**config.mk**
```make
export PLATFORM = ihp-sg13g2
export DESIGN_NAME = exc_arb
export DESIGN_NICKNAME = d
export VERILOG_FILES = /design/src/rtl/exc_pkg.sv /design/src/rtl/prio_enc.sv /design/src/rtl/exc_arb.sv
export SDC_FILE = /design/constraint.sdc
export NUM_CORES = 1
export LEC_CHECK = 0
export BUFFER_PORTS_ARGS = -buffer_cell sg13g2_buf_2
export CAP_MARGIN = 30
export CORE_AREA = 20 20 83 86
export CTS_CLUSTER_DIAMETER = 60
export DETAILED_ROUTE_END_ITERATION = 16
export DIE_AREA = 0 0 103 106
export GPL_TIMING_DRIVEN = 1
export SLEW_MARGIN = 20
export SYNTH_ARGS = -nofsm -noshare
export SYNTH_HDL_FRONTEND = slang
export SYNTH_HIERARCHICAL = 1
export SYNTH_SLANG_ARGS = --single-unit
```
**constraint.sdc**
```tcl
create_clock -name clk -period 1.2 [get_ports clk]
set_input_delay 0.12 -clock clk [delete_from_list [all_inputs] [get_ports clk]]
set_output_delay 0.12 -clock clk [all_outputs]
set_load 0.02 [all_outputs]
```
**src/rtl/exc_pkg.sv**
```systemverilog
// -----------------------------------------------------------------------------
// exc_pkg
//
// Shared definitions for the exception/interrupt arbiter:
//   - exc_state_e : arbiter FSM states (IDLE -> ENTER -> HANDLER)
//   - EXC_*       : exception cause codes reported on exc_code
//   - N_INT_MAX   : largest supported number of hardware interrupt lines
// -----------------------------------------------------------------------------
package exc_pkg;

    // Arbiter FSM states.
    //   ST_IDLE    : normal execution, interrupts and sync exceptions accepted
    //   ST_ENTER   : one-cycle state in which EPC / cause are saved
    //   ST_HANDLER : handler running, only sync exceptions may re-enter
    typedef enum logic [1:0] {
        ST_IDLE    = 2'd0,
        ST_ENTER   = 2'd1,
        ST_HANDLER = 2'd2
    } exc_state_e;

    // Exception cause codes.
    localparam logic [4:0] EXC_INT = 5'd0;   // hardware interrupt
    localparam logic [4:0] EXC_SC  = 5'd8;   // system call
    localparam logic [4:0] EXC_BP  = 5'd9;   // breakpoint

    localparam int unsigned N_INT_MAX = 16;

endpackage : exc_pkg

```
**src/rtl/prio_enc.sv**
```systemverilog
// -----------------------------------------------------------------------------
// prio_enc
//
// Fixed-priority encoder: the highest-index asserted request wins.
//
// Parameters
//   N_INT : number of request lines
//   ID_W  : width of the encoded index
//
// Ports
//   req_i : request vector
//   any_o : at least one request asserted
//   id_o  : index of the highest asserted request (0 when none asserted)
// -----------------------------------------------------------------------------
module prio_enc #(
    parameter int unsigned N_INT = 6,
    parameter int unsigned ID_W  = 4
) (
    input  logic [N_INT-1:0] req_i,
    output logic             any_o,
    output logic [ID_W-1:0]  id_o
);

    assign any_o = |req_i;

    // Ascending scan: later (higher) indices overwrite earlier ones.
    always_comb begin
        id_o = '0;
        for (int unsigned i = 0; i < N_INT; i++) begin
            if (req_i[i]) begin
                id_o = ID_W'(i);
            end
        end
    end

endmodule : prio_enc

```
**src/rtl/exc_arb.sv**
```systemverilog
// -----------------------------------------------------------------------------
// exc_arb
//
// Exception / interrupt arbiter sitting beside the main CPU FSM. It latches
// interrupt lines into a pending vector, qualifies them with the per-line mask
// and the global enable, and at an instruction boundary decides whether the
// CPU must branch to the exception entry instead of fetching.
//
// Parameters
//   N_INT     : number of hardware interrupt lines (1..16)
//   EDGE_MASK : per-line trigger type, 1 = edge, 0 = level
//   ID_W      : width of int_id (>= clog2(N_INT))
//
// Ports
//   clk        : clock, rising edge
//   reset      : asynchronous active-high reset
//   hw_int     : raw interrupt lines, synchronous to clk
//   int_mask   : per-line enable
//   int_en     : global interrupt enable
//   boundary   : main FSM is at an instruction-completion state
//   sync_req   : synchronous exception request (only meaningful with boundary)
//   sync_code  : cause code for sync_req
//   eret       : return-from-exception strobe
//   pend_clr   : write-1-to-clear for edge pending bits
//   take       : combinational, branch to the exception state instead of Fetch
//   exc_enter  : one-cycle pulse, save EPC and cause
//   exc_code   : registered cause code
//   int_id     : registered winning interrupt index
//   pending    : current pending vector
//   in_handler : high while the handler is running
// -----------------------------------------------------------------------------
module exc_arb
    import exc_pkg::*;
#(
    parameter int unsigned      N_INT     = 6,
    parameter logic [N_INT-1:0] EDGE_MASK = '0,
    parameter int unsigned      ID_W      = 4
) (
    input  logic             clk,
    input  logic             reset,
    input  logic [N_INT-1:0] hw_int,
    input  logic [N_INT-1:0] int_mask,
    input  logic             int_en,
    input  logic             boundary,
    input  logic             sync_req,
    input  logic [4:0]       sync_code,
    input  logic             eret,
    input  logic [N_INT-1:0] pend_clr,
    output logic             take,
    output logic             exc_enter,
    output logic [4:0]       exc_code,
    output logic [ID_W-1:0]  int_id,
    output logic [N_INT-1:0] pending,
    output logic             in_handler
);

    // -------------------------------------------------------------------------
    // Pending vector
    // -------------------------------------------------------------------------
    logic [N_INT-1:0] prev_q;
    logic [N_INT-1:0] edge_pend_q;
    logic [N_INT-1:0] edge_pend_d;
    logic [N_INT-1:0] rise;
    logic [N_INT-1:0] pending_w;

    // prev_q resets to 0, so a line already high at reset release is seen
    // as a rising edge on the first cycle out of reset.
    assign rise = hw_int & ~prev_q & EDGE_MASK;

    // Set has priority over a same-cycle clear. Level lines never hold state
    // here, which also makes pend_clr a no-op for them.
    assign edge_pend_d = ((edge_pend_q & ~pend_clr) | rise) & EDGE_MASK;

    always_ff @(posedge clk or posedge reset) begin
        if (reset) begin
            prev_q      <= '0;
            edge_pend_q <= '0;
        end else begin
            prev_q      <= hw_int;
            edge_pend_q <= edge_pend_d;
        end
    end

    // Level lines track the raw input directly; edge lines come from the latch.
    assign pending_w = (hw_int & ~EDGE_MASK) | edge_pend_q;
    assign pending   = pending_w;

    // -------------------------------------------------------------------------
    // Qualification and arbitration
    // -------------------------------------------------------------------------
    logic [N_INT-1:0] qual;
    logic             qual_any;
    logic [ID_W-1:0]  win_id;

    assign qual = pending_w & int_mask & {N_INT{int_en}};

    prio_enc #(
        .N_INT (N_INT),
        .ID_W  (ID_W)
    ) u_prio (
        .req_i (qual),
        .any_o (qual_any),
        .id_o  (win_id)
    );

    // -------------------------------------------------------------------------
    // Take decision
    // -------------------------------------------------------------------------
    exc_state_e state_q;
    logic       take_w;

    // Interrupts are accepted only from IDLE (no nesting); sync exceptions are
    // accepted from IDLE and HANDLER. Nothing is accepted during ENTER.
    always_comb begin
        take_w = 1'b0;
        if (boundary) begin
            unique case (state_q)
                ST_IDLE:    take_w = sync_req | qual_any;
                ST_HANDLER: take_w = sync_req;
                default:    take_w = 1'b0;
            endcase
        end
    end

    assign take = take_w;

    // -------------------------------------------------------------------------
    // Arbiter FSM with registered outputs
    // -------------------------------------------------------------------------
    logic            exc_enter_q;
    logic            in_handler_q;
    logic [4:0]      exc_code_q;
    logic [ID_W-1:0] int_id_q;

    always_ff @(posedge clk or posedge reset) begin
        if (reset) begin
            state_q      <= ST_IDLE;
            exc_enter_q  <= 1'b0;
            in_handler_q <= 1'b0;
            exc_code_q   <= EXC_INT;
            int_id_q     <= '0;
        end else begin
            exc_enter_q <= 1'b0;
            if (take_w) begin
                // take has priority over eret in HANDLER: the return is dropped.
                state_q      <= ST_ENTER;
                exc_enter_q  <= 1'b1;
                in_handler_q <= 1'b0;
                if (sync_req) begin
                    exc_code_q <= sync_code;
                end else begin
                    exc_code_q <= EXC_INT;
                    int_id_q   <= win_id;
                end
            end else begin
                unique case (state_q)
                    ST_IDLE: begin
                        state_q <= ST_IDLE;
                    end
                    ST_ENTER: begin
                        state_q      <= ST_HANDLER;
                        in_handler_q <= 1'b1;
                    end
                    ST_HANDLER: begin
                        if (eret) begin
                            state_q      <= ST_IDLE;
                            in_handler_q <= 1'b0;
                        end
                    end
                    default: begin
                        state_q      <= ST_IDLE;
                        in_handler_q <= 1'b0;
                    end
                endcase
            end
        end
    end

    assign exc_enter  = exc_enter_q;
    assign in_handler = in_handler_q;
    assign exc_code   = exc_code_q;
    assign int_id     = int_id_q;

endmodule : exc_arb

```
==> impl_metrics.env, run 1 <==
export IMPL_status="finished, final reports clean"
export IMPL_period_share_pct=88.36
export IMPL_place_congestion=0.4777
export IMPL_worstPathArrival_ns=0.94
export IMPL_endpoint_kind="primary output"
export IMPL_cts_tree="built"
export IMPL_drive_gt1_share_pct=49.50
export IMPL_p_total_mw=1.141
export IMPL_cts_resized=0
export IMPL_required_ns=1.08
export IMPL_avgRoutedWirePerCell_um=25.86
export IMPL_tightest_slew_ns=0.2103
export IMPL_avgSynthCellArea_um2=19.07
export IMPL_cts_clk_slew_worst_paths_ns=0.07
export IMPL_fmax_mhz=943.1
export IMPL_finalNetCount=131
export IMPL_grt_overflow=0
export IMPL_grt_max_degree=9
export IMPL_finalMaxSlewViolations=0
export IMPL_leakage_nw=145.5
export IMPL_die_y_um=106
export IMPL_clock_skew_ns=0.001918
export IMPL_clk_latency_ns=0.16
export IMPL_yosysSeqAreaShare_pct=53.02
export IMPL_wirelength_um=2612
export IMPL_row_count=16
export IMPL_final_common_cell="buf_2"
export IMPL_p_per_area_mw_per_mm2=734.6
export IMPL_drt_metal2_wl_um=1767
export IMPL_worstPathMaxFanout=8
export IMPL_route_detailed_drc=0
export IMPL_post_route_cell_area_mm2=0.001553
export IMPL_cts_sinks=13
export IMPL_die_area_mm2=0.01092
export IMPL_syn_inst=63
export IMPL_fin_crit_ns=1.060
export IMPL_dp_cells=97
export IMPL_drv_fanout=0
export IMPL_dr_pass1_iters=4
export IMPL_drv_cap=0
export IMPL_fin_util_pct=41.15
export IMPL_die_x_um=103
export IMPL_vias_per_cell=4.960
export IMPL_hold_buffers=0
export IMPL_placed_area_mm2=0.001520
export IMPL_mostFrequentLayoutCells="43 x buf_2, 13 x dfrbpq_1, 9 x mux2_1, 6 x and3_1"
export IMPL_ir_drop_mv=2.852
export IMPL_hold_viol_final=0
export IMPL_initial_core_util_pct=31.83
export IMPL_finalSetupViolCount=0
export IMPL_io_pins=47
export IMPL_ys_types=17
export IMPL_drt_iter0_drc=20
export IMPL_final_setup_tns_ns=0
export IMPL_max_slew_margin_rel_pct=91.61
export IMPL_yosysWarnings=4
export IMPL_htreeDepth=1
export IMPL_synth_area_mm2=0.001201
export IMPL_root_buffer="buf_2"
export IMPL_cts_buffers=3
export IMPL_ys_ff_latch=13
export IMPL_track_usage_pct=3.323
export IMPL_dr_wl_metal3_um=808
export IMPL_port_buffers=40
export IMPL_fill_cells=242
export IMPL_synthesis_nets=92
export IMPL_grt_setup_unrepaired="no"
export IMPL_vias=501
export IMPL_grt_pass1_wl_um=3772
export IMPL_coreArea_mm2=0.003774
export IMPL_n_antenna_cell=0
export IMPL_highest_layer="Metal4"
export IMPL_routed_wl_metal4_um=36
export IMPL_ant_nets=0
export IMPL_n_tap_cell=0
export IMPL_syn_to_final_growth_pct=29.31
export IMPL_dp_hpwl_um=2277
export IMPL_post_cts_setup_buffer_count=0
export IMPL_antenna_found_initial=0
export IMPL_startpoint_type="input pin"
export IMPL_worstSetupPathType="in -> out"
export IMPL_stdcell_count=101
export IMPL_grt_pass1_vias=541
export IMPL_cts_path_max_buffers=2
export IMPL_hp_class="in -> reg"
-- cell type report --
| class | instances | area, µm² | area share [%] |
|---|---|---|---|
| clock buffer | 3 | 27.22 | 1.752 |
| sequential | 13 | 636.9 | 41.00 |
| clock inverter | 1 | 5.443 | 0.3505 |
| inverter | 4 | 21.77 | 1.402 |
| tie | 1 | 7.258 | 0.4673 |
| multi-input combinational | 38 | 484.4 | 31.19 |
| timing repair buffer | 41 | 370.1 | 23.83 |
-- through the flow --
stage / hold WS [ns] / worst slack [ns]
6_report: 0.1334 / 0.1397
5_1_grt: 0.1309 / 0.05602
2_1_floorplan: 0.2184 / 0.1954
3_5_place_dp: 0.3042 / 0.06978
4_1_cts: 0.1316 / 0.1166
3_3_place_gp: 0.3003 / 0.09891
-- worst paths after layout --
path / from / end / slack, ns / cells past startpoint
worst max-delay path: int_en / take / 0.14 / 8
worst min register to register: exc_code[3] / exc_code[3] / 0.33 / 1
min in group asynchronous: reset / exc_code[1] / 0.27 / 2
max in group asynchronous: reset / int_id[1] / 0.65 / 3
worst max register to register: state_q[0] / exc_code[4] / 0.33 / 3
worst min-delay path: boundary / state_q[0] / 0.13 / 3
-- worst max-delay path, stage by stage --
cell      delay (ns)
buf_2           0.08
and3_1          0.13
or2_2           0.10
nor3_2          0.03
nand2_1         0.05
nand2b_2        0.07
a21oi_2         0.20
buf_2           0.16
-- cell families after synthesis --
group | after synthesis | share of synthesized area (%)
AOI/OAI and AO/OA | 7 | 5.740
and+or+nand+nor | 21 | 19.34
DFF | 13 | 53.02
other | 1 | 0.6042
muxes | 10 | 15.26
buffers and inverters | 11 | 6.042
-- registers in the layout, indices dropped and copies added (netlist names) --
name,flops
exc_enter,1
in_handler,1
int_id,4
state_q,2
exc_code,5
-- synthesized netlist by cell type --
library cell	instances	area (µm²)
buf_1	7	50.80
a21oi_1	3	27.22
and2_1	5	45.36
tielo	1	7.258
or2_1	1	9.072
mux2_1	9	163.3
o21ai_1	3	27.22
nor3_2	2	32.66
nor2_1	3	21.77
nand2_1	1	7.258
a21oi_2	1	14.52
nand2b_2	2	29.03
and3_1	6	76.20
inv_1	4	21.77
dfrbpq_1	13	636.9
or2_2	1	10.89
mux2_2	1	19.96
-- layer usage --
| metal | up-vias | global-route usage, % |
|---|---|---|
| Metal1 | 289 | - |
| Metal3 | 8 | 3.752 |
| Metal2 | 204 | 10.62 |
| Metal5 | - | 0 |
| Metal4 | 0 | 0 |
-- report_power, final --
part / internal, mW / switching (mW)
clock network: 0.0527 / 0.0811
registers: 0.708 / 0.0312
logic: 0.137 / 0.131
total: 0.898 / 0.243
Power figures use the tool's default switching activity.
==> inputs of run 2 (changes only) <==
Settings changed: REMOVE_ABC_BUFFERS set to 1.
==> run 2 against run 1 <==
  * Combinational power about the same
  * Power increased by 0.75%
  * Clock skew increased by 0.0037 ns
  * Final area increased by 0.12%
  * Wire length increased by 1.9%
  * Cell count unchanged
  * Via count increased by 0.80%
  * First-iteration DRC count decreased by 10%
  * Worst hold slack got worse by 0.021 ns
  * Sequential power about the same
  * Critical path type unchanged
  * Largest power group unchanged
==> impl_metrics.env, run 2 (synthesis results as in run 1) <==
export IMPL_die_area_mm2=0.01092
export IMPL_n_tap_cell=0
export IMPL_post_route_cell_area_mm2=0.001555
export IMPL_port_buffers=40
export IMPL_cts_path_max_buffers=2
export IMPL_path_delay_family="simple AND/OR/NAND/NOR gates"
export IMPL_dr_pass1_iters=4
export IMPL_grt_pass1_wl_um=3924
export IMPL_drv_fanout=0
export IMPL_grt_setup_unrepaired="no"
export IMPL_slowest_stage="a21oi_2"
export IMPL_cts_buffers=3
export IMPL_drv_cap=0
export IMPL_cts_resized=0
export IMPL_hold_buffers=0
export IMPL_cp_num_buf_inv=2
export IMPL_drt_iter0_drc=18
export IMPL_mostFrequentLayoutCells="44 x buf_2, 13 x dfrbpq_1, 9 x mux2_1, 6 x and3_1"
export IMPL_fmax_mhz=947.6
export IMPL_worstPathMaxFanout=8
export IMPL_sw_frac_of_total_pct=21.89
export IMPL_dp_hpwl_um=2264
export IMPL_required_ns=1.08
export IMPL_grt_overflow=0
export IMPL_root_buffer="buf_2"
export IMPL_cts_clk_slew_worst_paths_ns=0.07
export IMPL_crit_top_cell="buf_2"
export IMPL_hold_viol_final=0
export IMPL_use_metal3_pct=3.884
export IMPL_avgRoutedWirePerCell_um=26.36
export IMPL_syn_to_final_growth_pct=29.46
export IMPL_tightest_slew_ns=0.1937
export IMPL_ir_drop_mv=2.112
export IMPL_p_per_area_mw_per_mm2=739.3
export IMPL_crit_chain="buf_2, and3_1, or2_2, nor3_2, nand2_1, nand2b_2, a21oi_2, buf_2"
export IMPL_power_frac_comb_pct=23.4
export IMPL_final_common_cell="buf_2"
export IMPL_vias=505
export IMPL_row_count=16
export IMPL_route_detailed_drc=0
export IMPL_pwr_share_clk_pct=12.3
export IMPL_worstPathArrival_ns=0.94
export IMPL_power_switching_mw=0.2516
export IMPL_endpoint_kind="primary output"
export IMPL_max_slew_margin_rel_pct=92.28
export IMPL_die_x_um=103
export IMPL_use_metal4_pct=0
export IMPL_finalMaxSlewViolations=0
export IMPL_leakage_nw=145.9
export IMPL_r2r_slack_ns=0.32
export IMPL_placed_area_mm2=0.001522
export IMPL_vias_per_cell=5.000
export IMPL_metal2_usage_pct=11.40
export IMPL_final_setup_tns_ns=0
export IMPL_grt_max_degree=9
export IMPL_largest_reg_flops=5
export IMPL_htreeDepth=1
export IMPL_coreArea_mm2=0.003774
export IMPL_worstSetupPathType="in -> out"
export IMPL_finalSetupViolCount=0
export IMPL_cpPeakStageDelay_ns=0.19
export IMPL_place_congestion=0.4773
export IMPL_drive_gt1_share_pct=50.50
export IMPL_hp_class="in -> reg"
export IMPL_clock_skew_ns=0.005646
export IMPL_die_y_um=106
export IMPL_fin_util_pct=41.20
export IMPL_antenna_found_initial=0
export IMPL_finalNetCount=131
export IMPL_n_antenna_cell=0
export IMPL_initial_core_util_pct=31.83
export IMPL_wirelength_um=2662
export IMPL_power_frac_seq_pct=64.3
export IMPL_post_cts_setup_buffer_count=0
export IMPL_track_usage_pct=3.526
export IMPL_fin_crit_ns=1.055
export IMPL_status="finished, final reports clean"
export IMPL_cts_tree="built"
export IMPL_ant_nets=0
export IMPL_io_pins=47
export IMPL_clk_latency_ns=0.18
export IMPL_period_share_pct=87.94
export IMPL_startpoint_type="input pin"
export IMPL_top_usage_layer="Metal2"
export IMPL_cts_sinks=13
export IMPL_grt_pass1_vias=532
export IMPL_intPower_mw=0.8978
run 2: cell count changes in the layout (fill, tap and decap cells not counted):
cell	previous run	this run
buf_1	1	0
buf_2	43	44
run 2: path summary, 6_finish.rpt:
kind / end / cells after the start / start
max in group asynchronous: exc_enter / 3 / reset
min in group asynchronous: state_q[0] / 2 / reset
setup / recovery: take / 8 / int_en
hold reg to reg: exc_code[1] / 1 / exc_code[1]
setup reg to reg: exc_code[2] / 3 / state_q[0]
hold / removal: state_q[0] / 3 / boundary
run 2: power by group through the flow:
stage | clock (mW) | combinational, mW | sequential [mW]
floorplan | 0 | 0.0987 | 0.796
global placement | 0 | 0.271 | 0.751
detailed placement | 0 | 0.275 | 0.753
CTS | 0.145 | 0.275 | 0.742
global route | 0.159 | 0.289 | 0.748
finish | 0.141 | 0.268 | 0.740
run 2: cell type report:
cell class / instances / area [µm²]
inverters: 4 / 21.77
tie cells: 1 / 7.258
repair buffers: 41 / 372.0
multi-input cells: 38 / 484.4
clock inverters: 1 / 5.443
clock buffers: 3 / 27.22
flip-flops and latches: 13 / 636.9
fillers: 243 / 2219
run 2: tightest hold or removal path, cell delays in order:
cell and delay (ns):
buf_2 0.07, nand2b_2 0.05, a21oi_1 0.03
run 2: metal layers:
metal | part of all wire (%) | wire length, µm
Metal5 | 0 | 0
Metal4 | 1.2 | 31
Metal3 | 31 | 818
Metal2 | 68 | 1813
run 2: metrics by stage:
step	worst slack [ns]	hold WS [ns]	cells	power, mW
after floorplan	0.1954	0.2184	56	0.8942
after global placement	0.1062	0.3007	97	1.022
after detailed placement	0.08942	0.3076	97	1.028
after CTS	0.1384	0.1105	101	1.162
after global routing	0.05285	0.1082	101	1.197
final	0.1447	0.1129	101	1.150
